### src/rtl/sumador_pkg.sv
// Shared mode encoding and default widths for the sumador accumulator block.
package sumador_pkg;

  typedef enum logic [1:0] {
    MODE_ADD = 2'b00,
    MODE_SUB = 2'b01,
    MODE_ACC = 2'b10,
    MODE_CLR = 2'b11
  } mode_e;

  localparam int DEF_WIDTH     = 4;
  localparam int DEF_ACC_WIDTH = 8;

endpackage

### src/rtl/sumador_core.sv
// Combinational N-bit adder with carry-in and carry-out.
module sumador_core #(
  parameter int N = 4
) (
  input  logic [N-1:0] a_i,
  input  logic [N-1:0] b_i,
  input  logic         cin_i,
  output logic [N-1:0] sum_o,
  output logic         cout_o
);

  assign {cout_o, sum_o} = {1'b0, a_i} + {1'b0, b_i} + {{N{1'b0}}, cin_i};

endmodule

### src/rtl/sumador_acc.sv
// Add/sub/accumulate/clear unit with valid/ready input and a one-deep registered output.
// Optional macro SUMADOR_SATURATE_EN makes ACC saturate high and SUB saturate at zero.
module sumador_acc
  import sumador_pkg::*;
#(
  parameter int WIDTH     = DEF_WIDTH,
  parameter int ACC_WIDTH = DEF_ACC_WIDTH
) (
  input  logic                 clk,
  input  logic                 reset,
  input  logic                 in_valid,
  output logic                 in_ready,
  input  logic [WIDTH-1:0]     op_a,
  input  logic [WIDTH-1:0]     op_b,
  input  logic                 cin,
  input  logic [1:0]           mode,
  output logic                 out_valid,
  input  logic                 out_ready,
  output logic [ACC_WIDTH-1:0] result,
  output logic                 cout,
  output logic                 overflow
);

  mode_e                 mode_s;
  logic                  accept;
  logic [WIDTH-1:0]      as_b;
  logic                  as_cin;
  logic [WIDTH-1:0]      as_sum;
  logic                  as_cout;
  logic [ACC_WIDTH-1:0]  acc_b;
  logic [ACC_WIDTH-1:0]  acc_sum;
  logic                  acc_cout;

  logic                  vld_q, vld_d;
  logic [ACC_WIDTH-1:0]  acc_q, acc_d;
  logic [ACC_WIDTH-1:0]  res_q, res_d;
  logic                  cout_q, cout_d;
  logic                  ovf_q, ovf_d;

`ifdef SUMADOR_SATURATE_EN
  function automatic logic [ACC_WIDTH-1:0] sat_acc(input logic [ACC_WIDTH-1:0] v,
                                                   input logic carry);
    return carry ? '1 : v;
  endfunction

  function automatic logic [ACC_WIDTH-1:0] sat_sub(input logic [ACC_WIDTH-1:0] v,
                                                   input logic no_borrow);
    return no_borrow ? v : '0;
  endfunction
`endif

  assign mode_s   = mode_e'(mode);
  assign in_ready = !vld_q | out_ready;
  assign accept   = in_valid & in_ready;

  // SUB is A + ~B + !borrow_in on the shared WIDTH-bit adder
  assign as_b   = (mode_s == MODE_SUB) ? ~op_b : op_b;
  assign as_cin = (mode_s == MODE_SUB) ? ~cin : cin;
  assign acc_b  = ACC_WIDTH'(op_a);

  sumador_core #(.N(WIDTH)) u_addsub (
    .a_i    (op_a),
    .b_i    (as_b),
    .cin_i  (as_cin),
    .sum_o  (as_sum),
    .cout_o (as_cout)
  );

  sumador_core #(.N(ACC_WIDTH)) u_accum (
    .a_i    (acc_q),
    .b_i    (acc_b),
    .cin_i  (cin),
    .sum_o  (acc_sum),
    .cout_o (acc_cout)
  );

  always_comb begin
    vld_d  = vld_q;
    acc_d  = acc_q;
    res_d  = res_q;
    cout_d = cout_q;
    ovf_d  = ovf_q;
    if (accept) begin
      vld_d = 1'b1;
      unique case (mode_s)
        MODE_ADD: begin
          res_d  = ACC_WIDTH'({as_cout, as_sum});
          cout_d = as_cout;
          ovf_d  = 1'b0;
        end
        MODE_SUB: begin
          cout_d = as_cout;
`ifdef SUMADOR_SATURATE_EN
          res_d  = sat_sub(ACC_WIDTH'(as_sum), as_cout);
          ovf_d  = ~as_cout;
`else
          res_d  = ACC_WIDTH'(as_sum);
          ovf_d  = 1'b0;
`endif
        end
        MODE_ACC: begin
`ifdef SUMADOR_SATURATE_EN
          acc_d  = sat_acc(acc_sum, acc_cout);
`else
          acc_d  = acc_sum;
`endif
          res_d  = acc_d;
          cout_d = acc_cout;
          ovf_d  = acc_cout;
        end
        MODE_CLR: begin
          acc_d  = '0;
          res_d  = '0;
          cout_d = 1'b0;
          ovf_d  = 1'b0;
        end
      endcase
    end else if (out_ready) begin
      vld_d = 1'b0;
    end
  end

  // Output/accumulator register stage; reset drops any in-flight accept
  always_ff @(posedge clk) begin
    if (reset) begin
      vld_q  <= 1'b0;
      acc_q  <= '0;
      res_q  <= '0;
      cout_q <= 1'b0;
      ovf_q  <= 1'b0;
    end else begin
      vld_q  <= vld_d;
      acc_q  <= acc_d;
      res_q  <= res_d;
      cout_q <= cout_d;
      ovf_q  <= ovf_d;
    end
  end

  assign out_valid = vld_q;
  assign result    = res_q;
  assign cout      = cout_q;
  assign overflow  = ovf_q;

endmodule

### config.mk
export PLATFORM = asap7
export DESIGN_NAME = sumador_acc
export DESIGN_NICKNAME = d
export VERILOG_FILES = /design/src/rtl/sumador_pkg.sv /design/src/rtl/sumador_core.sv /design/src/rtl/sumador_acc.sv
export SDC_FILE = /design/constraint.sdc
export NUM_CORES = 1
export LEC_CHECK = 0
export BUFFER_PORTS_ARGS = -buffer_cell BUFx3_ASAP7_75t_R
export CAP_MARGIN = 20
export CORE_MARGIN = 1
export CORE_UTILIZATION = 57
export CORNER = BC
export CTS_BUF_LIST = BUFx16f_ASAP7_75t_R
export DETAILED_ROUTE_END_ITERATION = 8
export GPL_ROUTABILITY_DRIVEN = 0
export PLACE_DENSITY_LB_ADDON = 0.12
export SLEW_MARGIN = 40
export SYNTH_ARGS = -nofsm -noshare
export SYNTH_HDL_FRONTEND = slang
export SYNTH_SLANG_ARGS = --single-unit
### constraint.sdc
# times in ps, capacitances in fF
create_clock -name clk -period 290 [get_ports clk]
set_input_delay 14.5 -clock clk [delete_from_list [all_inputs] [get_ports clk]]
set_output_delay 14.5 -clock clk [all_outputs]
set_load 2 [all_outputs]
==> results of run 1 <==
[cell families after synthesis]
family / after synthesis
compound gates: 46
xor+xnor: 11
fa+ha+maj: 7
buf+inv: 40
flops: 19
simple gates: 48
[critical path, delay by kind of cell (launching register included)]
kind / cells / cell delay, ps
AND/OR/NAND/NOR: 1 / 11
XOR/XNOR: 1 / 24
adder cells (fa/ha/maj): 4 / 125
AO/OA/AOI/OAI: 1 / 10
flip-flops: 1 / 43
[power by group through the flow]
stage / clock network (mW) / logic, mW / registers (mW)
floorplan: 0 / 0.0664 / 0.110
global placement: 0 / 0.0797 / 0.110
detailed placement: 0 / 0.0807 / 0.110
CTS: 0.138 / 0.0811 / 0.108
global route: 0.142 / 0.0843 / 0.108
finish: 0.138 / 0.0813 / 0.108
[metal layers]
layer  part of all wire [%]  wire length, µm
M4                      8.0               33
M3                       52              216
M6                        0                0
M7                        0                0
M5                      3.6               15
M2                       35              146
[layout make-up]
type	instances	area, µm²
tap	44	1.28
clock inverter	1	0.0583
timing repair buffer	26	2.27
multi-input combinational	112	13.3
fill	188	11.0
inverter	33	1.55
sequential	19	5.54
clock buffer	3	0.962
[synth_stat cells (all sizes together) (5+ instances only)]
| library cell | number | area, µm² |
|---|---|---|
| OR3 | 5 | 0.437 |
| OA21 | 12 | 1.22 |
| XNOR2 | 8 | 1.30 |
| AO32 | 5 | 0.583 |
| BUF | 7 | 0.802 |
| NOR2 | 9 | 0.904 |
| AO21 | 8 | 0.729 |
| NAND2 | 11 | 0.962 |
| AOI21 | 5 | 0.583 |
| AND2 | 7 | 0.612 |
| AND3 | 6 | 0.525 |
| DFFHQN | 19 | 5.54 |
| INV | 33 | 1.55 |
[sequential cells by signal (all words and copies together), names as in the netlist]
name and count:
out_valid 1, cout 1, overflow 1, result 8, acc_q 8
[path summary, 6_finish.rpt]
path | from | to | cells past startpoint
setup / recovery | acc_q[0]$_SDFFE_PP0P_ | result[4]$_SDFFE_PP0P_ | 7
hold / removal | in_valid | out_valid$_SDFFE_PP0P_ | 3
setup reg to reg | acc_q[0]$_SDFFE_PP0P_ | result[4]$_SDFFE_PP0P_ | 7
hold reg to reg | result[6]$_SDFFE_PP0P_ | result[6]$_SDFFE_PP0P_ | 2
==> impl_metrics.csv, run 1 <==
group,metric,value,unit
pwr,power_per_cell_area,13100,nW/µm²
sta,report.final.setup_viol,0,
clocking,cts_root_buffer,"BUFx16f",
sta,worst_clock_skew,1.52,ps
placed_design,dpl.cell_count,234,
pwr,power.combinational.fraction,24.9,%
critical_path,critPathSlowestCell,"DFFHQNx1",
final_layout,final_layout_size_suffix_gt1_share,42.3,%
synth,synth-seq-area-share,26.2,%
placed_design,dpl_worst_slack,39.7,ps
clocking,cts-root-to-sink-buffers,2,
clocking,clock_tree.htree_level_count,1,
global_route,grtUsageTotal,8.09,%
pwr,seq_power_share,33.0,%
floorplanning,start_util,58.9,%
final_layout,diodes,0,
pwr,vdd_ir_drop_max,5080,µV
synth,synth_xor_xnor_area_share,8.40,%
detailed_routing,drcViolationCount,0,
global_route,grt_first_pass_wirelength,671,µm
critical_path,cp_cell_sequence,"FAx1 -> FAx1 -> MAJx2 -> MAJx2 -> XOR2x2 -> NAND2x1 -> AOI21x1",
pwr,pwr-share-clk,42.2,%
global_route,grt.m3_usage,17.5,%
synth,dominant_combinational_cell_family_by_area_after_synthesis,"compound AO/OA/AOI/OAI gates",
final_layout,final_instance_count_excl_fillers,238,
critical_path,critPathArrivalTime,244,ps
final_layout,area_growth_syn_to_layout,17.8,%
critical_path,setup.reg_to_reg.worst_slack,64,ps
floorplanning,standard_cell_row_count,22,
sta,hold_viol_final,0,
clocking,cts_tree,"done",
sta,slew_headroom,79.5,%
sta,final_max_slew_viol_count,0,
final_layout,final_cell_area,24.9,µm²
global_route,grt_start_max_net_pins,15,
global_route,grt_pass1_vias,1490,
synth,async_flop_share,0,%
detailed_routing,via_count,1591,
final_layout,commonest_non_fill_non_tap_cell_in_the_layout,"INVx1",
placed_design,placement.io_buffers,26,
critical_path,crit_type,"reg2reg",
floorplanning,fp.dieH,8.09,µm
clocking,clock_latency,29,ps
floorplanning,dieWidth,8.09,µm
clocking,post_cts_resize_count,0,
sta,holdWs,1.37,ps
sta,tightest_slew,65.8,ps
floorplanning,core-area,35.9,µm²
floorplanning,floorplan.io_pins,27,
synth,synth_warnings,1,
critical_path,worst_setup_path_end_kind,"flip-flop",
critical_path,setup.worst_path.start_class,"flip-flop",
global_route,grt_use_m2,15.9,%
detailed_routing,ant_nets,0,
placed_design,hpwl,318,µm
synth,yosysUniqueCellTypes,40,
final_layout,final_core_utilization,69.4,%
outcome,status,"complete, no violations",
final_layout,layout.cells.most_common_list,"INVx1, BUFx3, DFFHQNx1, OA21x2, NAND2x1",
pwr,p_switching,86.4,µW
global_route,grt_util_m4,2.75,%
synth,synthesis.area,21.2,µm²
pwr,total_power,327,µW
detailed_routing,viasPerCell,6.68,
synth,syn-num-nets,190,
floorplanning,design.die.area,65.5,µm²
synth,post_synth_fa_ha_maj_area_fraction,5.72,%
critical_path,worst_path_maximum_fanout,3,
sta,post-route-period-util,77.8,%
clocking,clock_sink_count,19,
sta,rsz0062_at_grt,"no",
critical_path,critPathRequiredTime,308,ps
detailed_routing,detail_route.wl_per_cell,1.73,µm
sta,tns,0,ps
placed_design,place_area,23.9,µm²
sta,finalCriticalPeriod,226,ps
clocking,ctsHoldBuffers,0,
flow_run,maxCapViolations,0,
min_path,worst_min_delay_path_category,"in2reg",
global_route,grt_busiest_layer,"M3",
synth,postSynth.topFlopCell,"DFFHQNx1",
pwr,netSwitchingFraction,26.4,%
final_layout,design.final.nets,214,
clocking,number_of_buffers_created_by_cts,3,
sta,final_critical_path_setup_slack,64.5,ps
synth,synth.avg_cell_area,0.124,µm²
detailed_routing,finalWirelength,412,µm
synth,synth-compound-area-share,27.0,%
detailed_routing,dr.first_iter.drc_count,25,
global_route,overall_overflow_remaining_after_global_route,0,
clocking,cts_setup_buffers,0,
detailed_routing,dr.pass1.iters,2,
sta,achievable_frequency,4430,MHz
synth,synth_cells,171,
synth,post_synth_and_or_nand_nor_area_fraction,21.6,%
clocking,clk_slew_on_worst_s_h_paths,8,ps
synth,ys_seq_elements,19,
critical_path,worst_path_largest_cell_delay,43,ps
pwr,total_leakage_power,16.3,nW
pwr,cell_internal_pwr,240,µW
(Power assumes the default switching activity.)
==> run 2, diff against run 1 <==
Clock period 290 ps to 240 ps, I/O delays scaled along.
==> run 2 against run 1 <==
  * Utilization increased by 1.2 points
  * Setup slack got worse by 48 ps
  * Sequential cell count unchanged
  * Final area increased by 1.7%
  * Clock power increased by 20%
  * Sequential power increased by 20%
  * Sequential share of layout area decreased by 0.37 points
  * Clock-buffer cell count unchanged
  * Highest routed layer unchanged
==> impl_metrics.csv, run 2 (synthesis gave the netlist of run 1 again) <==
group,metric,value,unit
outcome,status,"complete, no violations",
detailed_routing,via_count,1604,
clocking,cts-root-to-sink-buffers,2,
detailed_routing,viasPerCell,6.60,
global_route,grt_first_pass_wirelength,678,µm
pwr,total_leakage_power,16.6,nW
clocking,cts_tree,"done",
placed_design,hpwl,320,µm
sta,post-route-period-util,93.3,%
critical_path,worst_path_maximum_fanout,3,
critical_path,crit_path_end,"acc_q[4]$_SDFFE_PP0P_",
global_route,grt_start_max_net_pins,13,
final_layout,layout.cells.most_common_list,"INVx1, BUFx3, DFFHQNx1, OA21x2, NAND2x1",
critical_path,timing.reg2reg.worst_path_depth,7,
detailed_routing,m2_length,140,µm
sta,finalCriticalPeriod,224,ps
detailed_routing,wl_m4,31,µm
floorplanning,design.die.area,65.5,µm²
critical_path,crit_type,"reg2reg",
detailed_routing,finalWirelength,405,µm
critical_path,critical_path.startpoint,"acc_q[0]$_SDFFE_PP0P_",
detailed_routing,drcViolationCount,0,
sta,achievable_frequency,4470,MHz
critical_path,setup.worst_path.start_class,"flip-flop",
pwr,total_power,397,µW
global_route,grtUsageTotal,8.07,%
floorplanning,start_util,58.9,%
floorplanning,fp.dieH,8.09,µm
sta,rsz0062_at_grt,"no",
final_layout,area_growth_syn_to_layout,19.8,%
global_route,overall_overflow_remaining_after_global_route,0,
floorplanning,dieWidth,8.09,µm
final_layout,final_cell_area,25.4,µm²
global_route,grt_pass1_vias,1551,
sta,report.final.setup_viol,0,
detailed_routing,ant_nets,0,
sta,final_max_slew_viol_count,0,
clocking,clock_latency,29,ps
detailed_routing,detailroute.wirelength.m3,218,µm
detailed_routing,dr.pass1.iters,3,
placed_design,placement.io_buffers,26,
floorplanning,floorplan.io_pins,27,
sta,hold_viol_final,0,
clocking,clock_sink_count,19,
clocking,cts_setup_buffers,0,
detailed_routing,detail_route.wl_per_cell,1.67,µm
clocking,cts_root_buffer,"BUFx16f",
pwr,power_per_cell_area,15600,nW/µm²
sta,worst_clock_skew,1.94,ps
critical_path,critPathRequiredTime,257,ps
clocking,number_of_buffers_created_by_cts,3,
critical_path,critical_path.reg2reg.startpoint,"acc_q[0]$_SDFFE_PP0P_",
critical_path,critPathArrivalTime,241,ps
detailed_routing,dr.first_iter.drc_count,26,
floorplanning,core-area,35.9,µm²
floorplanning,standard_cell_row_count,22,
critical_path,setup.reg_to_reg.worst_slack,16,ps
final_layout,design.final.nets,219,
critical_path,worst_setup_path_end_kind,"flip-flop",
placed_design,place_area,24.3,µm²
sta,tns,0,ps
sta,slew_headroom,80.4,%
final_layout,diodes,0,
critical_path,capture_point_of_the_worst_reg_to_reg_path,"acc_q[4]$_SDFFE_PP0P_",
min_path,worst_min_delay_path_category,"in2reg",
clocking,clk_slew_on_worst_s_h_paths,8,ps
flow_run,maxCapViolations,0,
clocking,clock_tree.htree_level_count,1,
sta,tightest_slew,62.8,ps
final_layout,final_layout_size_suffix_gt1_share,43.7,%
pwr,vdd_ir_drop_max,6280,µV
sta,final_critical_path_setup_slack,16.1,ps
placed_design,dpl_worst_slack,10.5,ps
[run 2: power by group]
part           leakage [nW]  switching [mW]  internal [mW]
logic                  12.5          0.0503         0.0501
clock network          1.01          0.0509          0.115
registers              3.12         0.00320          0.127
[run 2: layer usage]
metal | share of wire (%) | track usage [%] | vias up
M1 | - | - | 624
M6 | 0 | 0 | 0
M7 | 0 | 0 | -
M4 | 7.7 | 2.00 | 18
M2 | 35 | 16.7 | 877
M3 | 54 | 17.3 | 85
M5 | 3.5 | 3.08 | 0
[run 2: per-stage QoR]
stage	std cells	hold WS, ps	utilization [%]
2_1_floorplan	171	13.6	-
3_3_place_gp	238	27.7	67.6
3_5_place_dp	238	27.8	67.6
4_1_cts	243	0.624	70.6
5_1_grt	243	1.28	70.6
6_report	243	0.222	70.6
[run 2: repair_timing]
action / in CTS / in global routing
hold endpoints to repair: 1 / 0
gates resized for setup: 0 / 0
hold buffers: 1 / 0
endpoints found under the setup margin: 0 / 0
[run 2: worst min path at each step]
stage / start / end / slack (ps) / cells past startpoint
after floorplan: in_valid / out_valid$_SDFFE_PP0P_ / 14 / 2
after global placement: in_valid / out_valid$_SDFFE_PP0P_ / 28 / 3
after detailed placement: in_valid / out_valid$_SDFFE_PP0P_ / 28 / 3
after CTS: reset / out_valid$_SDFFE_PP0P_ / 0.6 / 2
after global routing: reset / out_valid$_SDFFE_PP0P_ / 1 / 2
final: reset / out_valid$_SDFFE_PP0P_ / 0.2 / 2
[run 2: critical path: stages, from the launching register on]
cell	delay (ps)
DFFHQNx1	44
FAx1	38
FAx1	33
MAJx2	31
MAJx2	20
XOR2x2	24
NAND2x1	10
AOI21x1	9
[run 2: final cells by class]
type | count | area, µm²
timing repair buffer | 31 | 2.70
clock inverter | 1 | 0.0583
sequential | 19 | 5.54
clock buffer | 3 | 0.962
multi-input combinational | 112 | 13.3
inverter | 33 | 1.55
tap | 44 | 1.28
fill | 186 | 10.6
==> run 3, diff against run 2 <==
Settings changed: CORE_UTILIZATION 57 to 56, SYNTH_HIERARCHICAL set to 1, SYNTH_MINIMUM_KEEP_SIZE set to 0.
==> run 3 against run 2 <==
  * Clock power hardly changed
  * Clock-buffer cell count stayed put
  * Non-clock buffer count is 1 lower
  * Final area is 0.29% higher
  * Clock skew is 0.41 ps lower
  * First-iteration DRC count is 73% lower
  * Total power is 4.8% higher
  * Routed wire length is 18% lower
  * Largest cell class unchanged
==> impl_metrics.csv, run 3 <==
group,metric,value,unit
outcome,status,"complete, no violations",
floorplanning,standard_cell_row_count,22,
floorplanning,fp.dieH,8.05,µm
clocking,clock_sink_count,19,
sta,achievable_frequency,4290,MHz
detailed_routing,via_count,1448,
synth,synth-seq-area-share,27.0,%
synth,synth_cells,160,
sta,worst_clock_skew,1.53,ps
critical_path,crit_type,"reg2reg",
placed_design,placement.io_buffers,26,
detailed_routing,dr.first_iter.drc_count,7,
sta,tightest_slew,56.9,ps
sta,report.final.setup_viol,0,
global_route,grt_pass1_vias,1414,
clocking,cts_root_buffer,"BUFx16f",
sta,hold_viol_final,0,
floorplanning,start_util,57.6,%
min_path,hold_path_startpoint,"reset",
clocking,number_of_buffers_created_by_cts,3,
critical_path,critical_path.startpoint,"acc_q[0]$_SDFFE_PP0P_",
clocking,clk_slew_on_worst_s_h_paths,8,ps
global_route,grt_first_pass_wirelength,578,µm
flow_run,maxCapViolations,0,
synth,synthDominantCellAreaShare,27.0,%
placed_design,hpwl,281,µm
synth,synth_warnings,34,
detailed_routing,dr.pass1.iters,2,
final_layout,area_growth_syn_to_layout,24.1,%
clocking,post_cts_resize_count,0,
floorplanning,core-area,35.6,µm²
sta,post-route-period-util,97.1,%
pwr,power_per_cell_area,16400,nW/µm²
synth,postSynth.topFlopCell,"DFFHQNx1",
critical_path,critical_path.reg2reg.startpoint,"acc_q[0]$_SDFFE_PP0P_",
final_layout,design.final.nets,222,
final_layout,commonest_non_fill_non_tap_cell_in_the_layout,"INVx1",
clocking,clock_latency,28,ps
sta,tns,0,ps
clocking,cts_setup_buffers,0,
sta,slew_headroom,82.2,%
synth,synth_top_cell_by_area,"DFFHQNx1",
sta,final_max_slew_viol_count,0,
detailed_routing,ant_nets,0,
floorplanning,floorplan.io_pins,27,
final_layout,num-fill-cells,187,
pwr,vdd_ir_drop_max,5670,µV
critical_path,setup.worst_path.start_class,"flip-flop",
critical_path,worst_path_maximum_fanout,3,
clocking,cts_tree,"done",
final_layout,diodes,0,
synth,synth.avg_cell_area,0.128,µm²
synth,ys_top_cells_by_area,"DFFHQNx1, XOR2x2, MAJx2",
clocking,cts-root-to-sink-buffers,2,
final_layout,layout.cells.most_common_list,"INVx1, BUFx3, DFFHQNx1, TIELOx1",
critical_path,critPathRequiredTime,258,ps
synth,synthesis.area,20.5,µm²
final_layout,final_layout_size_suffix_gt1_share,41.1,%
clocking,clock_tree.htree_level_count,1,
pwr,total_leakage_power,17.8,nW
critical_path,critPathArrivalTime,251,ps
synth,ys_seq_elements,19,
critical_path,worst_setup_path_end_kind,"flip-flop",
detailed_routing,finalWirelength,332,µm
detailed_routing,detail_route.wl_per_cell,1.35,µm
global_route,grtUsageTotal,6.75,%
detailed_routing,drcViolationCount,0,
synth,async_flop_share,0,%
sta,rsz0062_at_grt,"no",
synth,commonest_cells_post_synth,"INVx1, DFFHQNx1, AND3x1, AO32x1, MAJx2",
clocking,ctsHoldBuffers,1,
sta,final_critical_path_setup_slack,6.92,ps
sta,finalCriticalPeriod,233,ps
global_route,overall_overflow_remaining_after_global_route,0,
global_route,grt_start_max_net_pins,14,
placed_design,dpl_worst_slack,3.86,ps
floorplanning,design.die.area,64.8,µm²
synth,synthMostInstantiatedCell,"INVx1",
synth,yosysUniqueCellTypes,32,
min_path,worst_min_delay_path_category,"in2reg",
detailed_routing,viasPerCell,5.89,
floorplanning,dieWidth,8.05,µm
run 3: critical path, stage by stage (launching register included):
cell      delay, ps
DFFHQNx1         35
INVx1            12
FAx1             24
INVx3            10
FAx1             20
INVx1            11
MAJx2            21
MAJx2            22
XOR2x2           25
AND2x2           14
AO21x1           12
AO31x2           15
run 3: kinds of logic after synthesis:
logic type | count (synthesis) | synth area share, %
AO/OA/AOI/OAI | 25 | 14.9
XOR/XNOR | 20 | 15.7
adder cells (fa/ha/maj) | 15 | 11.0
buffers and inverters | 37 | 9.67
flip-flops | 19 | 27.0
other | 1 | 0.213
AND/OR/NAND/NOR | 43 | 21.5
run 3: final timing paths:
path                                                to  slack, ps  depth (start not counted)
worst min register to register  result[4]$_SDFFE_PP0P_         46                          2
worst min-delay path            out_valid$_SDFFE_PP0P_          1                          2
worst max register to register  result[4]$_SDFFE_PP0P_          7                         11
worst max-delay path            result[4]$_SDFFE_PP0P_          7                         11
run 3: area by class of cell:
class | instances | area (µm²) | share of cell area (%)
timing repair buffer | 30 | 2.61 | 10.3
tie | 14 | 0.612 | 2.41
inverter | 32 | 1.46 | 5.73
sequential | 19 | 5.54 | 21.8
tap | 44 | 1.28 | 5.04
clock buffer | 3 | 0.962 | 3.78
clock inverter | 1 | 0.0437 | 0.172
multi-input combinational | 103 | 12.9 | 50.8
run 3: stage by stage:
stage | cells | util [%] | area (µm²) | hold slack, ps | total power [mW]
final | 246 | 71.5 | 25.4 | 1.18 | 0.416
after global routing | 246 | 71.5 | 25.4 | 1.76 | 0.426
after CTS | 246 | 71.5 | 25.4 | 1.22 | 0.418
after detailed placement | 241 | 68.4 | 24.4 | 27.5 | 0.255
after global placement | 241 | 68.4 | 24.4 | 26.8 | 0.254
after floorplan | 173 | - | 21.1 | 13.7 | 0.232
run 3: power by group:
group | leakage, nW | switching, mW | internal [mW]
Clock | 0.995 | 0.0480 | 0.115
Sequential | 3.11 | 0.00386 | 0.130
Combinational | 13.7 | 0.0555 | 0.0635
Total | 17.8 | 0.107 | 0.309
run 3: per-layer routing:
| layer | wire length, µm | GRT usage [%] | vias up | part of all wire [%] |
|---|---|---|---|---|
| M1 | - | - | 594 | - |
| M2 | 131 | 15.0 | 774 | 39 |
| M3 | 163 | 13.6 | 63 | 49 |
| M4 | 24 | 1.89 | 17 | 7.2 |
| M5 | 13 | 2.45 | 0 | 3.9 |
| M6 | 0 | 0 | 0 | 0 |
| M7 | 0 | 0 | - | 0 |
